<file path="src/rtl/multicycle_ctrl_pkg.sv">
// ---------------------------------------------------------------------------
// ctrl_pkg
// Shared definitions for the multicycle ARM-subset control unit: the main
// FSM state encoding, the ResultSrc mux codes and the ALU operand select
// codes used by the datapath.
// Ports: none (package).
// ---------------------------------------------------------------------------
package ctrl_pkg;

  // Main controller states. The numeric values are visible on the debug
  // State port, so they are fixed here rather than left to the tools.
  typedef enum logic [3:0] {
    FETCH    = 4'd0,
    DECODE   = 4'd1,
    MEMADR   = 4'd2,
    MEMRD    = 4'd3,
    MEMWB    = 4'd4,
    MEMWR    = 4'd5,
    EXECUTER = 4'd6,
    EXECUTEI = 4'd7,
    ALUWB    = 4'd8,
    BRANCH   = 4'd9,
    FPUEXEC  = 4'd10,
    FPUWAIT  = 4'd11,
    FPUWB    = 4'd12
  } state_t;

  // ResultSrc codes.
  localparam logic [1:0] RES_ALUOUT = 2'b00;
  localparam logic [1:0] RES_DATA   = 2'b01;
  localparam logic [1:0] RES_ALU    = 2'b10;
  localparam logic [1:0] RES_FPU    = 2'b11;

  // ALUSrcA codes: register operand, program counter, registered ALU result.
  localparam logic [1:0] SRCA_REG    = 2'b00;
  localparam logic [1:0] SRCA_PC     = 2'b01;
  localparam logic [1:0] SRCA_ALUOUT = 2'b10;

  // ALUSrcB codes: register operand, extended immediate, constant four.
  localparam logic [1:0] SRCB_REG  = 2'b00;
  localparam logic [1:0] SRCB_IMM  = 2'b01;
  localparam logic [1:0] SRCB_FOUR = 2'b10;

endpackage

</file>
<file path="src/rtl/multicycle_ctrl_if.sv">
// ---------------------------------------------------------------------------
// multicycle_ctrl_if
// Bundles the controller <-> datapath/FPU signals.
//   master : the controller (consumes Op/Funct/FPUDone, drives strobes)
//   slave  : the datapath side (drives Op/Funct/FPUDone, consumes strobes)
// Signals: Op[1:0], Funct[5:0], FPUDone, IRWrite, NextPC, RegW, MemW, Branch,
//          ALUOp, AdrSrc, ALUSrcA[1:0], ALUSrcB[1:0], ResultSrc[1:0],
//          ResSrc, FPUStart, FPUErr, State[3:0].
// ---------------------------------------------------------------------------
interface multicycle_ctrl_if;
  logic [1:0] Op;
  logic [5:0] Funct;
  logic       FPUDone;
  logic       IRWrite;
  logic       NextPC;
  logic       RegW;
  logic       MemW;
  logic       Branch;
  logic       ALUOp;
  logic       AdrSrc;
  logic [1:0] ALUSrcA;
  logic [1:0] ALUSrcB;
  logic [1:0] ResultSrc;
  logic       ResSrc;
  logic       FPUStart;
  logic       FPUErr;
  logic [3:0] State;

  modport master (
    input  Op, Funct, FPUDone,
    output IRWrite, NextPC, RegW, MemW, Branch, ALUOp, AdrSrc,
           ALUSrcA, ALUSrcB, ResultSrc, ResSrc, FPUStart, FPUErr, State
  );

  modport slave (
    output Op, Funct, FPUDone,
    input  IRWrite, NextPC, RegW, MemW, Branch, ALUOp, AdrSrc,
           ALUSrcA, ALUSrcB, ResultSrc, ResSrc, FPUStart, FPUErr, State
  );
endinterface

</file>
<file path="src/rtl/multicycle_ctrl_fpu_timer.sv">
// ---------------------------------------------------------------------------
// fpu_timer
// Watchdog counter for the FPU wait state.
// Ports:
//   clk     in  system clock, rising edge
//   reset   in  asynchronous, active-low reset
//   clr     in  clear the count (controller is not waiting on the FPU)
//   inc     in  advance the count by one
//   expired out count has reached FPU_TIMEOUT-1
// ---------------------------------------------------------------------------
module fpu_timer #(
  parameter int FPU_TIMEOUT = 15
) (
  input  logic clk,
  input  logic reset,
  input  logic clr,
  input  logic inc,
  output logic expired
);

  localparam int W = $clog2(FPU_TIMEOUT + 1);
  localparam logic [W-1:0] LIMIT = W'(FPU_TIMEOUT - 1);

  logic [W-1:0] count;

  // Count saturates at the limit so it can never wrap back to zero.
  always_ff @(posedge clk or negedge reset) begin
    if (!reset) begin
      count <= '0;
    end else if (clr) begin
      count <= '0;
    end else if (inc && !expired) begin
      count <= count + 1'b1;
    end
  end

  assign expired = (count == LIMIT);

endmodule

</file>
<file path="src/rtl/multicycle_ctrl.sv">
// ---------------------------------------------------------------------------
// multicycle_ctrl
// Main control FSM of the multicycle ARM-subset core with a multi-cycle FPU.
// Sequences fetch/decode/memory/ALU/branch/FPU instructions and drives the
// datapath selects and raw write strobes (gated later by the condition
// logic). Runs the FPU start/done handshake with a watchdog timeout.
// Ports:
//   clk    in  system clock, rising edge
//   reset  in  asynchronous, active-low reset; forces every output to 0
//   bus    master modport of multicycle_ctrl_if (Op/Funct/FPUDone in,
//          strobes, selects, FPUStart, sticky FPUErr and debug State out)
// ---------------------------------------------------------------------------
module multicycle_ctrl
  import ctrl_pkg::*;
#(
  parameter int FPU_TIMEOUT = 15
) (
  input  logic              clk,
  input  logic              reset,
  multicycle_ctrl_if.master bus
);

  state_t state;
  state_t nextState;
  logic   timerExpired;
  logic   fpuTimeout;
  logic   fpuErr;

  // A done pulse on the limit cycle takes priority over the timeout.
  assign fpuTimeout = (state == FPUWAIT) && !bus.FPUDone && timerExpired;

  fpu_timer #(.FPU_TIMEOUT(FPU_TIMEOUT)) u_timer (
    .clk     (clk),
    .reset   (reset),
    .clr     (state != FPUWAIT),
    .inc     ((state == FPUWAIT) && !bus.FPUDone),
    .expired (timerExpired)
  );

  always_ff @(posedge clk or negedge reset) begin
    if (!reset) begin
      state <= FETCH;
    end else begin
      state <= nextState;
    end
  end

  always_ff @(posedge clk or negedge reset) begin
    if (!reset) begin
      fpuErr <= 1'b0;
    end else if (fpuTimeout) begin
      fpuErr <= 1'b1;
    end
  end

  // Next-state logic; unused encodings fall back to FETCH.
  always_comb begin
    nextState = FETCH;
    case (state)
      FETCH:    nextState = DECODE;
      DECODE: begin
        case (bus.Op)
          2'b00:   nextState = bus.Funct[5] ? EXECUTEI : EXECUTER;
          2'b01:   nextState = MEMADR;
          2'b10:   nextState = BRANCH;
          default: nextState = FPUEXEC;
        endcase
      end
      MEMADR:   nextState = bus.Funct[0] ? MEMRD : MEMWR;
      MEMRD:    nextState = MEMWB;
      EXECUTER: nextState = ALUWB;
      EXECUTEI: nextState = ALUWB;
      FPUEXEC:  nextState = bus.FPUDone ? FPUWB : FPUWAIT;
      FPUWAIT: begin
        if (bus.FPUDone)       nextState = FPUWB;
        else if (timerExpired) nextState = FETCH;
        else                   nextState = FPUWAIT;
      end
      default:  nextState = FETCH;
    endcase
  end

  // Moore output decode. Reset overrides the decode combinationally so the
  // strobes drop the moment reset is asserted, not at the next edge.
  always_comb begin
    bus.IRWrite   = 1'b0;
    bus.NextPC    = 1'b0;
    bus.RegW      = 1'b0;
    bus.MemW      = 1'b0;
    bus.Branch    = 1'b0;
    bus.ALUOp     = 1'b0;
    bus.AdrSrc    = 1'b0;
    bus.ALUSrcA   = SRCA_REG;
    bus.ALUSrcB   = SRCB_REG;
    bus.ResultSrc = RES_ALUOUT;
    bus.ResSrc    = 1'b0;
    bus.FPUStart  = 1'b0;
    case (state)
      FETCH: begin
        bus.ALUSrcA   = SRCA_PC;
        bus.ALUSrcB   = SRCB_FOUR;
        bus.ResultSrc = RES_ALU;
        bus.IRWrite   = 1'b1;
        bus.NextPC    = 1'b1;
      end
      DECODE: begin
        bus.ALUSrcA   = SRCA_PC;
        bus.ALUSrcB   = SRCB_FOUR;
        bus.ResultSrc = RES_ALU;
      end
      MEMADR:   bus.ALUSrcB = SRCB_IMM;
      MEMRD:    bus.AdrSrc  = 1'b1;
      MEMWB: begin
        bus.ResultSrc = RES_DATA;
        bus.RegW      = 1'b1;
      end
      MEMWR: begin
        bus.AdrSrc = 1'b1;
        bus.MemW   = 1'b1;
      end
      EXECUTER: bus.ALUOp = 1'b1;
      EXECUTEI: begin
        bus.ALUSrcB = SRCB_IMM;
        bus.ALUOp   = 1'b1;
      end
      ALUWB:    bus.RegW = 1'b1;
      BRANCH: begin
        bus.ALUSrcA   = SRCA_ALUOUT;
        bus.ALUSrcB   = SRCB_IMM;
        bus.ResultSrc = RES_ALU;
        bus.Branch    = 1'b1;
      end
      FPUEXEC: begin
        bus.FPUStart = 1'b1;
        bus.ResSrc   = 1'b1;
      end
      FPUWAIT:  bus.ResSrc = 1'b1;
      FPUWB: begin
        bus.ResultSrc = RES_FPU;
        bus.ResSrc    = 1'b1;
        bus.RegW      = 1'b1;
      end
      default: ;
    endcase
    if (!reset) begin
      bus.IRWrite   = 1'b0;
      bus.NextPC    = 1'b0;
      bus.RegW      = 1'b0;
      bus.MemW      = 1'b0;
      bus.Branch    = 1'b0;
      bus.ALUOp     = 1'b0;
      bus.AdrSrc    = 1'b0;
      bus.ALUSrcA   = 2'b00;
      bus.ALUSrcB   = 2'b00;
      bus.ResultSrc = 2'b00;
      bus.ResSrc    = 1'b0;
      bus.FPUStart  = 1'b0;
    end
  end

  assign bus.FPUErr = fpuErr;
  assign bus.State  = state;

endmodule

</file>
<file path="src/flat_wrapper.sv">
// flat-port wrapper written by rule: the top's interface ports become plain ports
module multicycle_ctrl_flat import ctrl_pkg::*;
#(
  parameter int FPU_TIMEOUT = 15
)
  (clk, reset, bus_Op, bus_Funct, bus_FPUDone, bus_IRWrite, bus_NextPC, bus_RegW, bus_MemW, bus_Branch, bus_ALUOp, bus_AdrSrc, bus_ALUSrcA, bus_ALUSrcB, bus_ResultSrc, bus_ResSrc, bus_FPUStart, bus_FPUErr, bus_State);
  multicycle_ctrl_if bus_i ();
  input  logic clk;
  input  logic reset;
  input wire logic [$bits(bus_i.Op)-1:0] bus_Op;
  input wire logic [$bits(bus_i.Funct)-1:0] bus_Funct;
  input wire logic [$bits(bus_i.FPUDone)-1:0] bus_FPUDone;
  output wire logic [$bits(bus_i.IRWrite)-1:0] bus_IRWrite;
  output wire logic [$bits(bus_i.NextPC)-1:0] bus_NextPC;
  output wire logic [$bits(bus_i.RegW)-1:0] bus_RegW;
  output wire logic [$bits(bus_i.MemW)-1:0] bus_MemW;
  output wire logic [$bits(bus_i.Branch)-1:0] bus_Branch;
  output wire logic [$bits(bus_i.ALUOp)-1:0] bus_ALUOp;
  output wire logic [$bits(bus_i.AdrSrc)-1:0] bus_AdrSrc;
  output wire logic [$bits(bus_i.ALUSrcA)-1:0] bus_ALUSrcA;
  output wire logic [$bits(bus_i.ALUSrcB)-1:0] bus_ALUSrcB;
  output wire logic [$bits(bus_i.ResultSrc)-1:0] bus_ResultSrc;
  output wire logic [$bits(bus_i.ResSrc)-1:0] bus_ResSrc;
  output wire logic [$bits(bus_i.FPUStart)-1:0] bus_FPUStart;
  output wire logic [$bits(bus_i.FPUErr)-1:0] bus_FPUErr;
  output wire logic [$bits(bus_i.State)-1:0] bus_State;
  assign bus_i.Op = bus_Op;
  assign bus_i.Funct = bus_Funct;
  assign bus_i.FPUDone = bus_FPUDone;
  assign bus_IRWrite = bus_i.IRWrite;
  assign bus_NextPC = bus_i.NextPC;
  assign bus_RegW = bus_i.RegW;
  assign bus_MemW = bus_i.MemW;
  assign bus_Branch = bus_i.Branch;
  assign bus_ALUOp = bus_i.ALUOp;
  assign bus_AdrSrc = bus_i.AdrSrc;
  assign bus_ALUSrcA = bus_i.ALUSrcA;
  assign bus_ALUSrcB = bus_i.ALUSrcB;
  assign bus_ResultSrc = bus_i.ResultSrc;
  assign bus_ResSrc = bus_i.ResSrc;
  assign bus_FPUStart = bus_i.FPUStart;
  assign bus_FPUErr = bus_i.FPUErr;
  assign bus_State = bus_i.State;
  multicycle_ctrl #(.FPU_TIMEOUT(FPU_TIMEOUT)) u_core (.clk(clk), .reset(reset), .bus(bus_i));
endmodule
</file>
<file path="config.mk">
export PLATFORM = ihp-sg13g2
export DESIGN_NAME = multicycle_ctrl_flat
export DESIGN_NICKNAME = d
export VERILOG_FILES = /design/src/rtl/multicycle_ctrl_pkg.sv /design/src/rtl/multicycle_ctrl_if.sv /design/src/rtl/multicycle_ctrl_fpu_timer.sv /design/src/rtl/multicycle_ctrl.sv /design/src/flat_wrapper.sv
export SDC_FILE = /design/constraint.sdc
export NUM_CORES = 1
export LEC_CHECK = 0
export BUFFER_PORTS_ARGS = -buffer_cell sg13g2_buf_2
export CORE_AREA = 20 20 83 86
export DETAILED_ROUTE_END_ITERATION = 7
export DIE_AREA = 0 0 103 106
export GPL_ROUTABILITY_DRIVEN = 1
export MAX_ROUTING_LAYER = Metal4
export SLEW_MARGIN = 20
export SYNTH_ARGS = -nofsm -noshare
export SYNTH_HDL_FRONTEND = slang
export SYNTH_SLANG_ARGS = --single-unit
export TNS_END_PERCENT = 30
</file>
<file path="constraint.sdc">
create_clock -name clk -period 0.8 [get_ports clk]
set_input_delay 0.04 -clock clk [delete_from_list [all_inputs] [get_ports clk]]
set_output_delay 0.04 -clock clk [all_outputs]
set_load 0.02 [all_outputs]
</file>
<file path="ihp-sg13g2_excerpts/config.mk">
# Some lines of ihp-sg13g2/config.mk
# A value set with ?= is a default, which the design's own settings replace.
export DONT_USE_CELLS += \
sg13g2_lgcp_1 \
sg13g2_sighold \
sg13g2_slgcp_1 \
sg13g2_dfrbp_2
export MIN_ROUTING_LAYER    ?= Metal2
export MAX_ROUTING_LAYER    ?= Metal5
</file>
<file path="ihp-sg13g2_excerpts/tech.lef">
# Some lines of ihp-sg13g2/lef/sg13g2_tech.lef
LAYER Metal2
  TYPE ROUTING ;
  DIRECTION VERTICAL ;
  PITCH 0.48 ;
  WIDTH 0.20 ;
END Metal2
LAYER Metal3
  TYPE ROUTING ;
  DIRECTION HORIZONTAL ;
  PITCH 0.42 ;
  WIDTH 0.20 ;
END Metal3
LAYER Metal4
  TYPE ROUTING ;
  DIRECTION VERTICAL ;
  PITCH 0.48 ;
  WIDTH 0.20 ;
END Metal4
LAYER Metal5
  TYPE ROUTING ;
  DIRECTION HORIZONTAL ;
  PITCH 0.42 ;
  WIDTH 0.20 ;
END Metal5
# Some lines of ihp-sg13g2/lef/sg13g2_stdcell.lef
SITE CoreSite
  CLASS CORE ;
  SIZE 0.48 BY 3.78 ;
END CoreSite
</file>
<file path="ihp-sg13g2_excerpts/setRC.tcl">
# Some lines of ihp-sg13g2/setRC.tcl
# kohm/um and pF/um, for estimates until the routed wires are extracted.
set_layer_rc -layer Metal2 -resistance 2.53519E-03 -capacitance 1.69121E-04
set_layer_rc -layer Metal3 -resistance 1.54329E-03 -capacitance 1.82832E-04
set_layer_rc -layer Metal4 -resistance 6.31424E-04 -capacitance 1.66454E-04
set_layer_rc -layer Metal5 -resistance 6.84051E-04 -capacitance 8.57431E-05
set_wire_rc -signal -resistance 2.07259E-03 -capacitance 1.73072E-04
set_wire_rc -clock -resistance 2.48603E-03 -capacitance 1.44812E-04
</file>
<file path="ihp-sg13g2_excerpts/cells.lib">
/* An excerpt, not the whole library; the values are those that the flow read. Cells: for some kinds
   of gate, the type with the most instances after synthesis of run 1. It also covers part of the
   worst setup path after synthesis of run 1. Some of that path's arcs have their delay table, in
   full. The other tables are samples, cut to their first index points. Other cells, attributes and
   tables are omitted. */
/* ihp-sg13g2/lib/sg13g2_stdcell_typ_1p20V_25C.lib */
library (sg13g2_stdcell_typ_1p20V_25C) {
  delay_model : table_lookup;
  capacitive_load_unit (1,pf);
  leakage_power_unit : "1pW";
  time_unit : "1ns";
  voltage_unit : "1V";
  input_threshold_pct_fall : 50;
  input_threshold_pct_rise : 50;
  nom_temperature : 25;
  nom_voltage : 1.2;
  output_threshold_pct_fall : 50;
  output_threshold_pct_rise : 50;
  slew_lower_threshold_pct_fall : 20;
  slew_lower_threshold_pct_rise : 20;
  slew_upper_threshold_pct_fall : 80;
  slew_upper_threshold_pct_rise : 80;
  operating_conditions (sg13g2_stdcell_typ_1p20V_25C) {
    process : 1;
    temperature : 25;
    voltage : 1.2;
  }
  lu_table_template (TIMING_DELAY_7x7ds1) {
    variable_1 : input_net_transition;
    variable_2 : total_output_net_capacitance;
  }
  power_lut_template (passive_POWER_7x1ds1) {
    variable_1 : input_transition_time;
  }
  cell (sg13g2_a21oi_1) {
    area : 9.072;
    cell_leakage_power : 114.477;
    pin (Y) {
      direction : "output";
      function : "!((A1*A2)+B1)";
    }
    pin (A1) {
      direction : "input";
      capacitance : 0.00301392;
    }
    pin (A2) {
      direction : "input";
      capacitance : 0.00304949;
    }
    pin (B1) {
      direction : "input";
      capacitance : 0.00287829;
    }
  }
  cell (sg13g2_and3_1) {
    area : 12.7008;
    cell_leakage_power : 146.662;
    pin (X) {
      direction : "output";
      function : "(A*B*C)";
    }
    pin (A) {
      direction : "input";
      capacitance : 0.00253572;
    }
    pin (B) {
      direction : "input";
      capacitance : 0.00251441;
    }
    pin (C) {
      direction : "input";
      capacitance : 0.00252248;
    }
  }
  cell (sg13g2_dfrbpq_1) {
    area : 48.9888;
    cell_leakage_power : 510.516;
    pin (Q) {
      direction : "output";
      function : "IQ";
    }
    pin (CLK) {
      direction : "input";
      capacitance : 0.00276968;
      internal_power () {
        rise_power (passive_POWER_7x1ds1) {
          index_1 ("0.0186, 0.0966, 0.174");
          values ( \
            "0.0110468, 0.0106605, 0.0106869" \
          );
        }
      }
    }
    pin (D) {
      direction : "input";
      capacitance : 0.00141962;
    }
    pin (RESET_B) {
      direction : "input";
      capacitance : 0.00508666;
    }
    ff (IQ,IQN) {
      clear : "RESET_B'";
      clocked_on : "CLK";
      next_state : "D";
    }
  }
  cell (sg13g2_nand2b_1) {
    area : 9.072;
    cell_leakage_power : 128.618;
    pin (Y) {
      direction : "output";
      function : "!(!A_N*B)";
      timing () {
        related_pin : "A_N";
        timing_sense : positive_unate;
        timing_type : combinational;
        cell_fall (TIMING_DELAY_7x7ds1) {
          index_1 ("0.0186, 0.0966, 0.174, 0.3294, 0.6408, 1.263, 2.5074");
          index_2 ("0.001, 0.0234, 0.039, 0.0648, 0.108, 0.18, 0.3");
          values ( \
            "0.0626503, 0.158686, 0.222765, 0.32854, 0.505194, 0.799829, 1.29049", \
            "0.0948581, 0.191487, 0.25572, 0.361616, 0.538731, 0.83314, 1.32399", \
            "0.11484, 0.211766, 0.276001, 0.381948, 0.558875, 0.853438, 1.34449", \
            "0.142651, 0.240671, 0.305152, 0.411212, 0.588038, 0.882696, 1.37386", \
            "0.179495, 0.280579, 0.34457, 0.450354, 0.627321, 0.922105, 1.41301", \
            "0.224471, 0.333789, 0.397423, 0.502937, 0.67897, 0.973889, 1.46451", \
            "0.27708, 0.403655, 0.467955, 0.573956, 0.750569, 1.04411, 1.53455" \
          );
        }
      }
    }
    pin (A_N) {
      direction : "input";
      capacitance : 0.00224218;
    }
    pin (B) {
      direction : "input";
      capacitance : 0.00302537;
    }
  }
  cell (sg13g2_nor2_1) {
    area : 7.2576;
    cell_leakage_power : 82.9235;
    pin (Y) {
      direction : "output";
      function : "!(A+B)";
    }
    pin (A) {
      direction : "input";
      capacitance : 0.00304068;
    }
    pin (B) {
      direction : "input";
      capacitance : 0.00291906;
    }
  }
  cell (sg13g2_nor3_1) {
    area : 9.072;
    pin (Y) {
      direction : "output";
      function : "!(A+B+C)";
      timing () {
        related_pin : "C";
        timing_sense : negative_unate;
        timing_type : combinational;
        cell_rise (TIMING_DELAY_7x7ds1) {
          index_1 ("0.0186, 0.0966, 0.174, 0.3294, 0.6408, 1.263, 2.5074");
          index_2 ("0.001, 0.0234, 0.039, 0.0648, 0.108, 0.18, 0.3");
          values ( \
            "0.05497, 0.255903, 0.392517, 0.618077, 0.995398, 1.62475, 2.67217", \
            "0.079928, 0.28532, 0.42247, 0.648649, 1.02742, 1.6559, 2.70405", \
            "0.0963977, 0.315647, 0.452484, 0.678887, 1.0568, 1.68655, 2.73439", \
            "0.11943, 0.375461, 0.516709, 0.74326, 1.12112, 1.75048, 2.79877", \
            "0.152682, 0.473243, 0.633798, 0.873176, 1.25466, 1.88333, 2.93113", \
            "0.200094, 0.611651, 0.809913, 1.09075, 1.50509, 2.14683, 3.19143", \
            "0.268871, 0.802406, 1.05985, 1.41127, 1.91209, 2.6306, 3.7215" \
          );
        }
      }
    }
    pin (A) {
      direction : "input";
      capacitance : 0.00301098;
    }
    pin (B) {
      direction : "input";
      capacitance : 0.00302226;
    }
    pin (C) {
      direction : "input";
      capacitance : 0.00289876;
    }
  }
}
</file>
-- The excerpt's cells in the synthesized netlist of run 1
- instances and area (library cell ; count ; total area (µm²)):
    nor2_1 ; 13 ; 94.3
    dfrbpq_1 ; 9 ; 440.9
    nand2b_1 ; 7 ; 63.5
    nor3_1 ; 7 ; 63.5
    a21oi_1 ; 5 ; 45.4
    and3_1 ; 4 ; 50.8
    other types (17) ; 39 ; 420.8
    all cells ; 84 ; 1179.2

-- Slew, load and delay along the worst setup path after synthesis of run 1
Ideal clock, no wire load.
- path kind: register -> output
- clock arrival at the launching flip-flop: 0.0000 ns
- arc by arc (library cell ; arc ; edge in and out ; slew at the input (ns) ; output load (pF) ; arc delay (ns)):
    dfrbpq_1 ; CLK to Q ; rise to fall ; 0.0000 ; 0.0336 ; 0.2227
    buf_2 ; A to X ; fall to fall ; 0.1090 ; 0.0315 ; 0.1432
    nand2b_1 ; A_N to Y ; fall to fall ; 0.0616 ; 0.0144 ; 0.1380
    nor3_1 ; C to Y ; fall to rise ; 0.0955 ; 0.0223 ; 0.2748
    buf_1 ; A to X ; rise to rise ; 0.3111 ; 0.0200 ; 0.1884
- arrival: 0.9670 ns
- data required time: 0.7600 ns
- setup slack: -0.2070 ns

==> impl_metrics.json, run 1 <==
{
  "area_growth_syn_to_layout_pct": 48.5,
  "synth_comb_area_leader": "simple AND/OR/NAND/NOR gates",
  "cp-start-kind": "flop",
  "postSynthCellCount": 84,
  "port_buffers": 26,
  "ys_warn_count": 1,
  "maxSlewHeadroom_pct": 91.2,
  "finalHoldViolCount": 0,
  "first_global_vias": 719,
  "ant_nets": 0,
  "syn_nets": 95,
  "rows": 16,
  "final-seq-area_um2": 448,
  "synth_area_um2": 1180,
  "grt_antenna_before_repair": 0,
  "start_util_pct": 31.2,
  "path_class": "flop to primary output",
  "ys_seq_area_share_pct": 37.4,
  "worstPathRequired_ns": 0.76,
  "cts.path.max_buffers": 2,
  "drv_slew": 0,
  "skew_ns": 0.00267,
  "worstReg2RegStart": "u_core.bus.State[1]",
  "cts_root_buf": "buf_2",
  "fill_cells": 237,
  "p_total_mw": 2.42,
  "vias": 711,
  "synth_cell_types": 23,
  "antennaDiodeCount": 0,
  "powerDensity_nw_per_um2": 1380,
  "drtIter0Drc": 22,
  "grt-ovfl-total": 0,
  "postSynthAreaPerCell_um2": 14.0,
  "drv_fanout": 0,
  "first_pass_iters": 4,
  "cp-end-kind": "primary output",
  "viasPerCell": 5.31,
  "hold_class": "primary input to async pin",
  "core-area_um2": 3770,
  "crit_arrival_ns": 0.86,
  "cts_sinks": 9,
  "violations": "setup timing",
  "die_h_um": 106,
  "cts_tree": "built",
  "io_pins": 31,
  "synth_xor_area_share_pct": 7.39,
  "fin_ws_ns": -0.0963,
  "die_w_um": 103,
  "routabilityCongestion": 0.711,
  "rsz0062_at_grt": "true",
  "yosys.area_share.simple_pct": 36.6,
  "dieArea_um2": 10900,
  "dp_hpwl_um": 2310,
  "wl_um": 2930,
  "max_freq_mhz": 1120,
  "fin_crit_sh_pct": 112,
  "cts.clk_slew.worst_paths_ns": 0.06,
  "crit_path_start": "u_core.bus.State[1]",
  "drv_cap": 0,
  "crit_path_max_fanout": 6,
  "pre_cts_ws_ns": 0.0331,
  "post-route-util_pct": 46.4,
  "grt_start_max_net_pins": 9,
  "cts_max_level": 1,
  "cts_inserted_buffers": 3,
  "drcViolationCount": 0,
  "finalNetCount": 146,
  "avgRoutedWirePerCell_um": 21.9,
  "synth_mux_area_share_pct": 0,
  "grt_usage_pct": 5.27,
  "worst_slew_pin_slew_ns": 0.220,
  "tap_cells": 0,
  "vdd_drop_max_v": 0.0216,
  "insertion_delay_ns": 0.16,
  "finalCriticalPeriod_ns": 0.896,
  "yosys_register_bits": 9,
  "multi_input_area_um2": 691,
  "timing.hold.ws_ns": 0.0769,
  "synth_compound_area_share_pct": 9.68,
  "power.leakage_nw": 138,
  "grt_pass1_wl_um": 4430,
  "outcome": "finished, violations left",
  "layout-drive-gt1-share_pct": 44.8,
  "finalSetupViolCount": 20,
  "synth_flop_cell": "dfrbpq_1"
}
-- flip-flops by register name, summed over array words and instances (netlist names) --
| register | count |
|---|---|
| u_core.bus.State | 4 |
| u_core.u_timer.count | 4 |
| u_core.bus.FPUErr | 1 |
-- repair_timing --
| action | 4_1_cts | 5_1_grt |
|---|---|---|
| resized for setup | 11 | 15 |
| setup buffers | 6 | 4 |
| hold buffers | 0 | 0 |
| hold endpoints to repair | 0 | 0 |
| setup endpoints to repair | 15 | 24 |
| gates cloned | 0 | 0 |
| pin swaps | 4 | 12 |
-- layer usage --
metal / wire, um / global-route usage [%] / vias up
Metal2: 1690 / 9.79 / 317
Metal4: 23 / 0 / 0
Metal1: - / - / 387
Metal5: 0 / - / -
Metal3: 1220 / 5.79 / 7
-- synth_stat cells (2+ instances only) --
library cell   n  share of area [%]
nor2_1        13                8.0
dfrbpq_1       9                 37
nand2b_1       7                5.4
nor3_1         7                5.4
a21oi_1        5                3.8
and3_1         4                4.3
nand2_1        4                2.5
nor2b_1        4                3.1
o21ai_1        4                3.1
a22oi_1        3                2.8
buf_1          3                1.8
nand3_1        3                2.3
xnor2_1        3                3.7
xor2_1         3                3.7
buf_2          2                1.5
inv_2          2                1.2
nor2_2         2                1.8
-- cells in the final DEF (no fill, tap or decap) --
master	Yosys	layout
nor3_2	0	5
buf_2	2	30
o21ai_1	4	4
nor2_2	2	5
buf_4	0	2
buf_8	0	7
nor2b_1	4	2
nor2b_2	1	3
nand3_1	3	3
inv_4	0	1
nor3_1	7	2
nand2_2	0	1
and3_2	0	1
inv_1	1	2
nand3b_1	1	1
xnor2_1	3	3
and3_1	4	3
inv_2	2	1
dfrbpq_1	9	5
nor2_1	13	10
a21oi_1	5	5
nor4_1	1	1
buf_1	3	16
nand2b_1	7	7
xor2_1	3	3
a22oi_1	3	3
and2_1	1	1
dfrbpq_2	0	4
nand2_1	4	3
-- per-stage QoR --
| stage | cells | cell area, um^2 | TNS (ns) |
|---|---|---|---|
| finish | 134 | 1750 | -1.17 |
| global route | 134 | 1750 | -2.72 |
| CTS | 130 | 1630 | -1.13 |
| detailed placement | 121 | 1500 | 0 |
| global placement | 121 | 1500 | 0 |
| floorplan | 84 | 1210 | -0.119 |
-- kinds of logic (layout without fill, tap and decap cells) --
family	count (synthesis)	after routing
compound gates	12	12
buf+inv	9	59
simple gates	48	48
xor+xnor	6	6
flops	9	9
-- area by class of cell --
| type | count | share of cell area (%) |
|---|---|---|
| Multi-Input combinational cell | 66 | 39.5 |
| Timing Repair Buffer | 52 | 31.7 |
| Sequential cell | 9 | 25.6 |
| Clock buffer | 3 | 1.55 |
| Inverter | 3 | 1.35 |
| Clock inverter | 1 | 0.311 |
-- power by group --
group          total (mW)  internal (mW)  switching (mW)
registers           0.820          0.744          0.0758
logic                1.42          0.721           0.696
clock network       0.179         0.0783           0.100
-- worst paths after layout --
check,end,slack [ns],cells after the start
max,bus_Branch,-0.1,4
min,u_core.u_timer.count[0],0.08,1
max reg2reg,u_core.u_timer.count[0],-0.03,4
min reg2reg,u_core.bus.FPUErr,0.29,1
max in group asynchronous,u_core.bus.FPUErr,0.44,2
min in group clk,u_core.bus.State[2],0.10,4
-- critical path, stage by stage, from the launching register on --
cell and delay, ns:
dfrbpq_2 0.23, buf_2 0.09, nor2b_2 0.09, and3_2 0.19, buf_8 0.09
Power figures use the tool's default switching activity.
==> run 2, diff against run 1 <==
==> constraint.sdc (replaced) <==
create_clock -name clk -period 1.1 [get_ports clk]
set_input_delay 0.055 -clock clk [delete_from_list [all_inputs] [get_ports clk]]
set_output_delay 0.055 -clock clk [all_outputs]
set_load 0.02 [all_outputs]
==> run 2 against run 1 <==
Against the previous run:
- the run now ends clean
- worst setup slack gained 0.19 ns
- clock skew up 0.0029 ns
- die area is the same
- via count is 11% lower
- critical path type unchanged
- critical endpoint is now bus_ResSrc
- largest power group unchanged
==> impl_metrics.json, run 2 (same netlist as run 1, synthesis figures left out) <==
{
  "start_util_pct": 31.2,
  "timing.hold.ws_ns": 0.112,
  "cts_sinks": 9,
  "io_pins": 31,
  "sequentialPowerShare_pct": 41.7,
  "power_frac_clock_pct": 9.1,
  "worstPathRequired_ns": 1.04,
  "core-area_um2": 3770,
  "maxSlewHeadroom_pct": 92.6,
  "routabilityCongestion": 0.707,
  "dp.cells": 111,
  "drv_fanout": 0,
  "grt_start_max_net_pins": 9,
  "antennaDiodeCount": 0,
  "grt_usage_pct": 5.06,
  "layout.cells.non_filler": 115,
  "cts_root_buf": "buf_2",
  "cp-start-kind": "flop",
  "drt-metal2-wl_um": 1560,
  "tap_cells": 0,
  "p_switching_mw": 0.553,
  "viasPerCell": 5.50,
  "worst_slew_pin_slew_ns": 0.185,
  "outcome": "completed",
  "drv_slew": 0,
  "first_global_vias": 701,
  "path_class": "flop to primary output",
  "drv_cap": 0,
  "layout_commonest_cell": "buf_2",
  "grt_antenna_before_repair": 0,
  "crit_arrival_ns": 0.95,
  "metal4_length_um": 34,
  "hold_buffers": 0,
  "rows": 16,
  "layout-drive-gt1-share_pct": 33.0,
  "finalCriticalPeriod_ns": 1.01,
  "cts_inserted_buffers": 3,
  "max_freq_mhz": 994,
  "wl_um": 2790,
  "finalNetCount": 127,
  "powerDensity_nw_per_um2": 1010,
  "vias": 633,
  "fill_cells": 258,
  "dp_hpwl_um": 2260,
  "grt-ovfl-total": 0,
  "intPower_mw": 0.885,
  "first_pass_iters": 4,
  "rsz0062_at_grt": "true",
  "skew_ns": 0.00553,
  "insertion_delay_ns": 0.16,
  "drtIter0Drc": 38,
  "die_w_um": 103,
  "swShare_pct": 38.5,
  "finalSetupViolCount": 0,
  "drcViolationCount": 0,
  "area_growth_syn_to_layout_pct": 21.1,
  "cp-end-kind": "primary output",
  "dieArea_um2": 10900,
  "cts_tree": "built",
  "hold_class": "primary input to async pin",
  "crit_path_max_fanout": 8,
  "cts.path.max_buffers": 2,
  "avgRoutedWirePerCell_um": 24.2,
  "cts.clk_slew.worst_paths_ns": 0.06,
  "finalHoldViolCount": 0,
  "die_h_um": 106,
  "cts_max_level": 1,
  "dr_wl_metal3_um": 1200,
  "fin_crit_sh_pct": 91.4,
  "power.leakage_nw": 152,
  "ant_nets": 0,
  "combPwrFrac_pct": 49.3,
  "layout_common_cells": "30 x buf_2, 13 x nor2_1, 8 x dfrbpq_1",
  "vdd_drop_max_v": 0.00509,
  "grt_pass1_wl_um": 4380,
  "port_buffers": 26
}
## run 2: final cells by class
type                            instances  area, um^2  share of cell area, %
Inverter                                3        20.0                   1.40
Multi-Input combinational cell         66         637                   44.6
Clock buffer                            3        27.2                   1.91
Timing Repair Buffer                   33         296                   20.7
Sequential cell                         9         443                   31.0
Clock inverter                          1        5.44                  0.381
## run 2: stage by stage
| stage | utilization (%) | TNS, ns | area (um^2) | setup WS, ns | power (mW) |
|---|---|---|---|---|---|
| global placement | 36.6 | 0 | 1380 | 0.254 | 1.27 |
| detailed placement | 36.6 | 0 | 1380 | 0.207 | 1.30 |
| finish | 37.8 | 0 | 1430 | 0.0941 | 1.44 |
| CTS | 37.5 | 0 | 1420 | 0.0408 | 1.42 |
| floorplan | - | 0 | 1180 | 0.0780 | 1.11 |
| global route | 37.8 | -0.00212 | 1430 | -0.00212 | 1.53 |
## run 2: path summary, 6_finish.rpt
kind	depth (start not counted)	startpoint	slack [ns]	end
worst min-delay path	1	reset	0.11	u_core.bus.State[0]
min in group clk	3	bus_FPUDone	0.11	u_core.u_timer.count[0]
worst max-delay path	5	u_core.bus.State[1]	0.09	bus_ResSrc
worst min register to register	1	u_core.bus.FPUErr	0.30	u_core.bus.FPUErr
max in group asynchronous	2	reset	0.73	u_core.bus.State[2]
worst max register to register	5	u_core.bus.State[3]	0.25	u_core.bus.State[3]
## run 2: worst max-delay path, cell delays in order (launching register included)
cell	delay, ns
dfrbpq_1	0.25
buf_2	0.15
nor3_1	0.12
a21oi_1	0.05
nor3_1	0.09
buf_2	0.12
## run 2: what timing repair did
action	in CTS	in global routing
setup buffers	0	0
resized for setup	0	4
endpoints found under the setup margin	0	5
## run 2: power by group through the flow
stage	registers (mW)	clock network (mW)	logic (mW)
after floorplan	0.617	0	0.495
after global placement	0.600	0	0.672
after detailed placement	0.602	0	0.695
after CTS	0.595	0.131	0.698
after global routing	0.609	0.149	0.777
final	0.599	0.131	0.709
## run 2: metal layers
layer | GRT usage [%] | vias up | part of all wire [%]
Metal5 | - | - | 0
Metal1 | - | 348 | -
Metal2 | 9.15 | 274 | 56
Metal3 | 5.76 | 11 | 43
Metal4 | 0 | 0 | 1.2
==> run 3, diff against run 2 <==
--- a/config.mk
+++ b/config.mk
@@ -5,12 +5,13 @@
 export SDC_FILE = /design/constraint.sdc
 export NUM_CORES = 1
 export LEC_CHECK = 0
-export BUFFER_PORTS_ARGS = -buffer_cell sg13g2_buf_2
 export CORE_AREA = 20 20 83 86
 export DETAILED_ROUTE_END_ITERATION = 7
 export DIE_AREA = 0 0 103 106
+export DONT_BUFFER_PORTS = 1
 export GPL_ROUTABILITY_DRIVEN = 1
 export MAX_ROUTING_LAYER = Metal4
+export SETUP_SLACK_MARGIN = 0.3
 export SLEW_MARGIN = 20
 export SYNTH_ARGS = -nofsm -noshare
 export SYNTH_HDL_FRONTEND = slang
==> run 3 against run 2 <==
Against the previous run:
- wire length fell by 5.3%
- final area is 0.76% higher
- maximum frequency increased by 10%
- sequential share of layout area rose by 0.14 points
- first-iteration DRC count shrank 11%
- critical path type unchanged
- largest cell class unchanged
- highest routed layer unchanged
==> impl_metrics.json, run 3 (same netlist as run 1, synthesis figures left out) <==
{
  "finalHoldViolCount": 0,
  "finalCriticalPeriod_ns": 0.910,
  "max_freq_mhz": 1100,
  "cts.clk_slew.worst_paths_ns": 0.06,
  "grt_usage_pct": 4.79,
  "drtIter0Drc": 34,
  "layout-drive-gt1-share_pct": 32.7,
  "drv_slew": 0,
  "first_global_vias": 590,
  "path_class": "flop to primary output",
  "routabilityCongestion": 0.698,
  "die_h_um": 106,
  "vias": 617,
  "port_buffers": 0,
  "dieArea_um2": 10900,
  "crit_arrival_ns": 0.86,
  "wl_um": 2640,
  "worstPathRequired_ns": 1.04,
  "insertion_delay_ns": 0.16,
  "crit_chain": "buf_8 -> nand2b_1 -> buf_4 -> nor3_2 -> buf_2",
  "layout_common_cells": "13 x buf_1, 9 x nor2_1, 9 x buf_2",
  "timing.hold.ws_ns": 0.00956,
  "cpMaxStageDelayCell": "dfrbpq_2",
  "pre_cts_ws_ns": 0.203,
  "layout_commonest_cell": "buf_1",
  "worst_slew_pin_slew_ns": 0.198,
  "dr_wl_metal3_um": 1140,
  "grt-ovfl-total": 0,
  "drv_fanout": 0,
  "grtUsagemetal4_pct": 0,
  "finalSetupViolCount": 0,
  "cts_sinks": 9,
  "fin_crit_sh_pct": 82.8,
  "cp-end-kind": "primary output",
  "cp_top_family": "buffers and inverters",
  "cts_root_buf": "buf_2",
  "dp_hpwl_um": 1950,
  "final-seq-area_um2": 448,
  "die_w_um": 103,
  "gr-usage-metal3_pct": 5.17,
  "core-area_um2": 3770,
  "cts_tree": "built",
  "grtUsagemetal2_pct": 9.06,
  "grt-busiest-layer": "Metal2",
  "avgRoutedWirePerCell_um": 24.7,
  "drt-metal2-wl_um": 1480,
  "vdd_drop_max_v": 0.00665,
  "finalNetCount": 119,
  "drcViolationCount": 0,
  "critical_path_buf_inv_count": 3,
  "cts_inserted_buffers": 3,
  "cts.path.max_buffers": 2,
  "cp-start-kind": "flop",
  "first_pass_iters": 4,
  "io_pins": 31,
  "rows": 16,
  "power.leakage_nw": 153,
  "fill_cells": 244,
  "fin_ws_ns": 0.190,
  "antennaDiodeCount": 0,
  "grt_pass1_wl_um": 4000,
  "ant_nets": 0,
  "slowest_delay_ns": 0.21,
  "crit_path_max_fanout": 5,
  "layout.cells.non_filler": 107,
  "rsz0062_at_grt": "true",
  "outcome": "completed",
  "dp.cells": 90,
  "grt_start_max_net_pins": 9,
  "area_growth_syn_to_layout_pct": 22.0,
  "p_total_mw": 1.50,
  "grt_antenna_before_repair": 0,
  "powerDensity_nw_per_um2": 1040,
  "multi_input_area_um2": 680,
  "start_util_pct": 31.2,
  "tns_ns": 0,
  "viasPerCell": 5.77,
  "skew_ns": 0.00689,
  "tap_cells": 0,
  "hold_class": "primary input to flop",
  "maxSlewHeadroom_pct": 92.1,
  "cts_max_level": 1,
  "metal4_length_um": 14,
  "drv_cap": 0
}
## run 3: what timing repair did
item,CTS,global route
hold buffers,2,0
pin swaps,6,0
endpoints found under the setup margin,24,24
resized for setup,23,1
setup buffers,9,2
cloned,0,0
hold endpoints to repair,6,0
## run 3: layout make-up
cell class | count | share of cell area, %
Multi-Input combinational cell | 66 | 47.3
Sequential cell | 9 | 31.1
Timing Repair Buffer | 25 | 17.9
Clock buffer | 3 | 1.89
Inverter | 3 | 1.39
Clock inverter | 1 | 0.378
## run 3: path summary, 6_finish.rpt
check                                             start                      end  slack, ns  depth (start not counted)
worst max-delay path                u_core.bus.State[1]                 bus_RegW       0.19                          5
worst min-delay path                        bus_FPUDone  u_core.u_timer.count[0]       0.01                          2
worst max register to register      u_core.bus.State[1]      u_core.bus.State[0]       0.23                          7
worst min register to register  u_core.u_timer.count[0]  u_core.u_timer.count[0]       0.34                          2
max in group asynchronous                         reset      u_core.bus.State[2]       0.55                          1
min in group asynchronous                         reset  u_core.u_timer.count[1]       0.45                          1
## run 3: worst reg2reg max path, delay by kind of cell (launching register included)
family	cells	stage delay [ns]
simple gates	2	0.16
compound gates	2	0.13
flops	1	0.21
buf+inv	3	0.26
## run 3: layer usage
layer	part of all wire [%]	vias up
Metal3	43	8
Metal1	-	330
Metal2	56	279
Metal4	0.53	0
Metal5	0	-
## run 3: stage by stage
step	utilization (%)	area, um^2
floorplan	-	1210
global placement	32.0	1210
detailed placement	32.0	1210
CTS	37.7	1420
global route	38.1	1440
finish	38.1	1440
## run 3: power by group
part / switching, mW / internal (mW)
logic: 0.455 / 0.324
registers: 0.0510 / 0.541
clock network: 0.0687 / 0.0569
total: 0.575 / 0.922
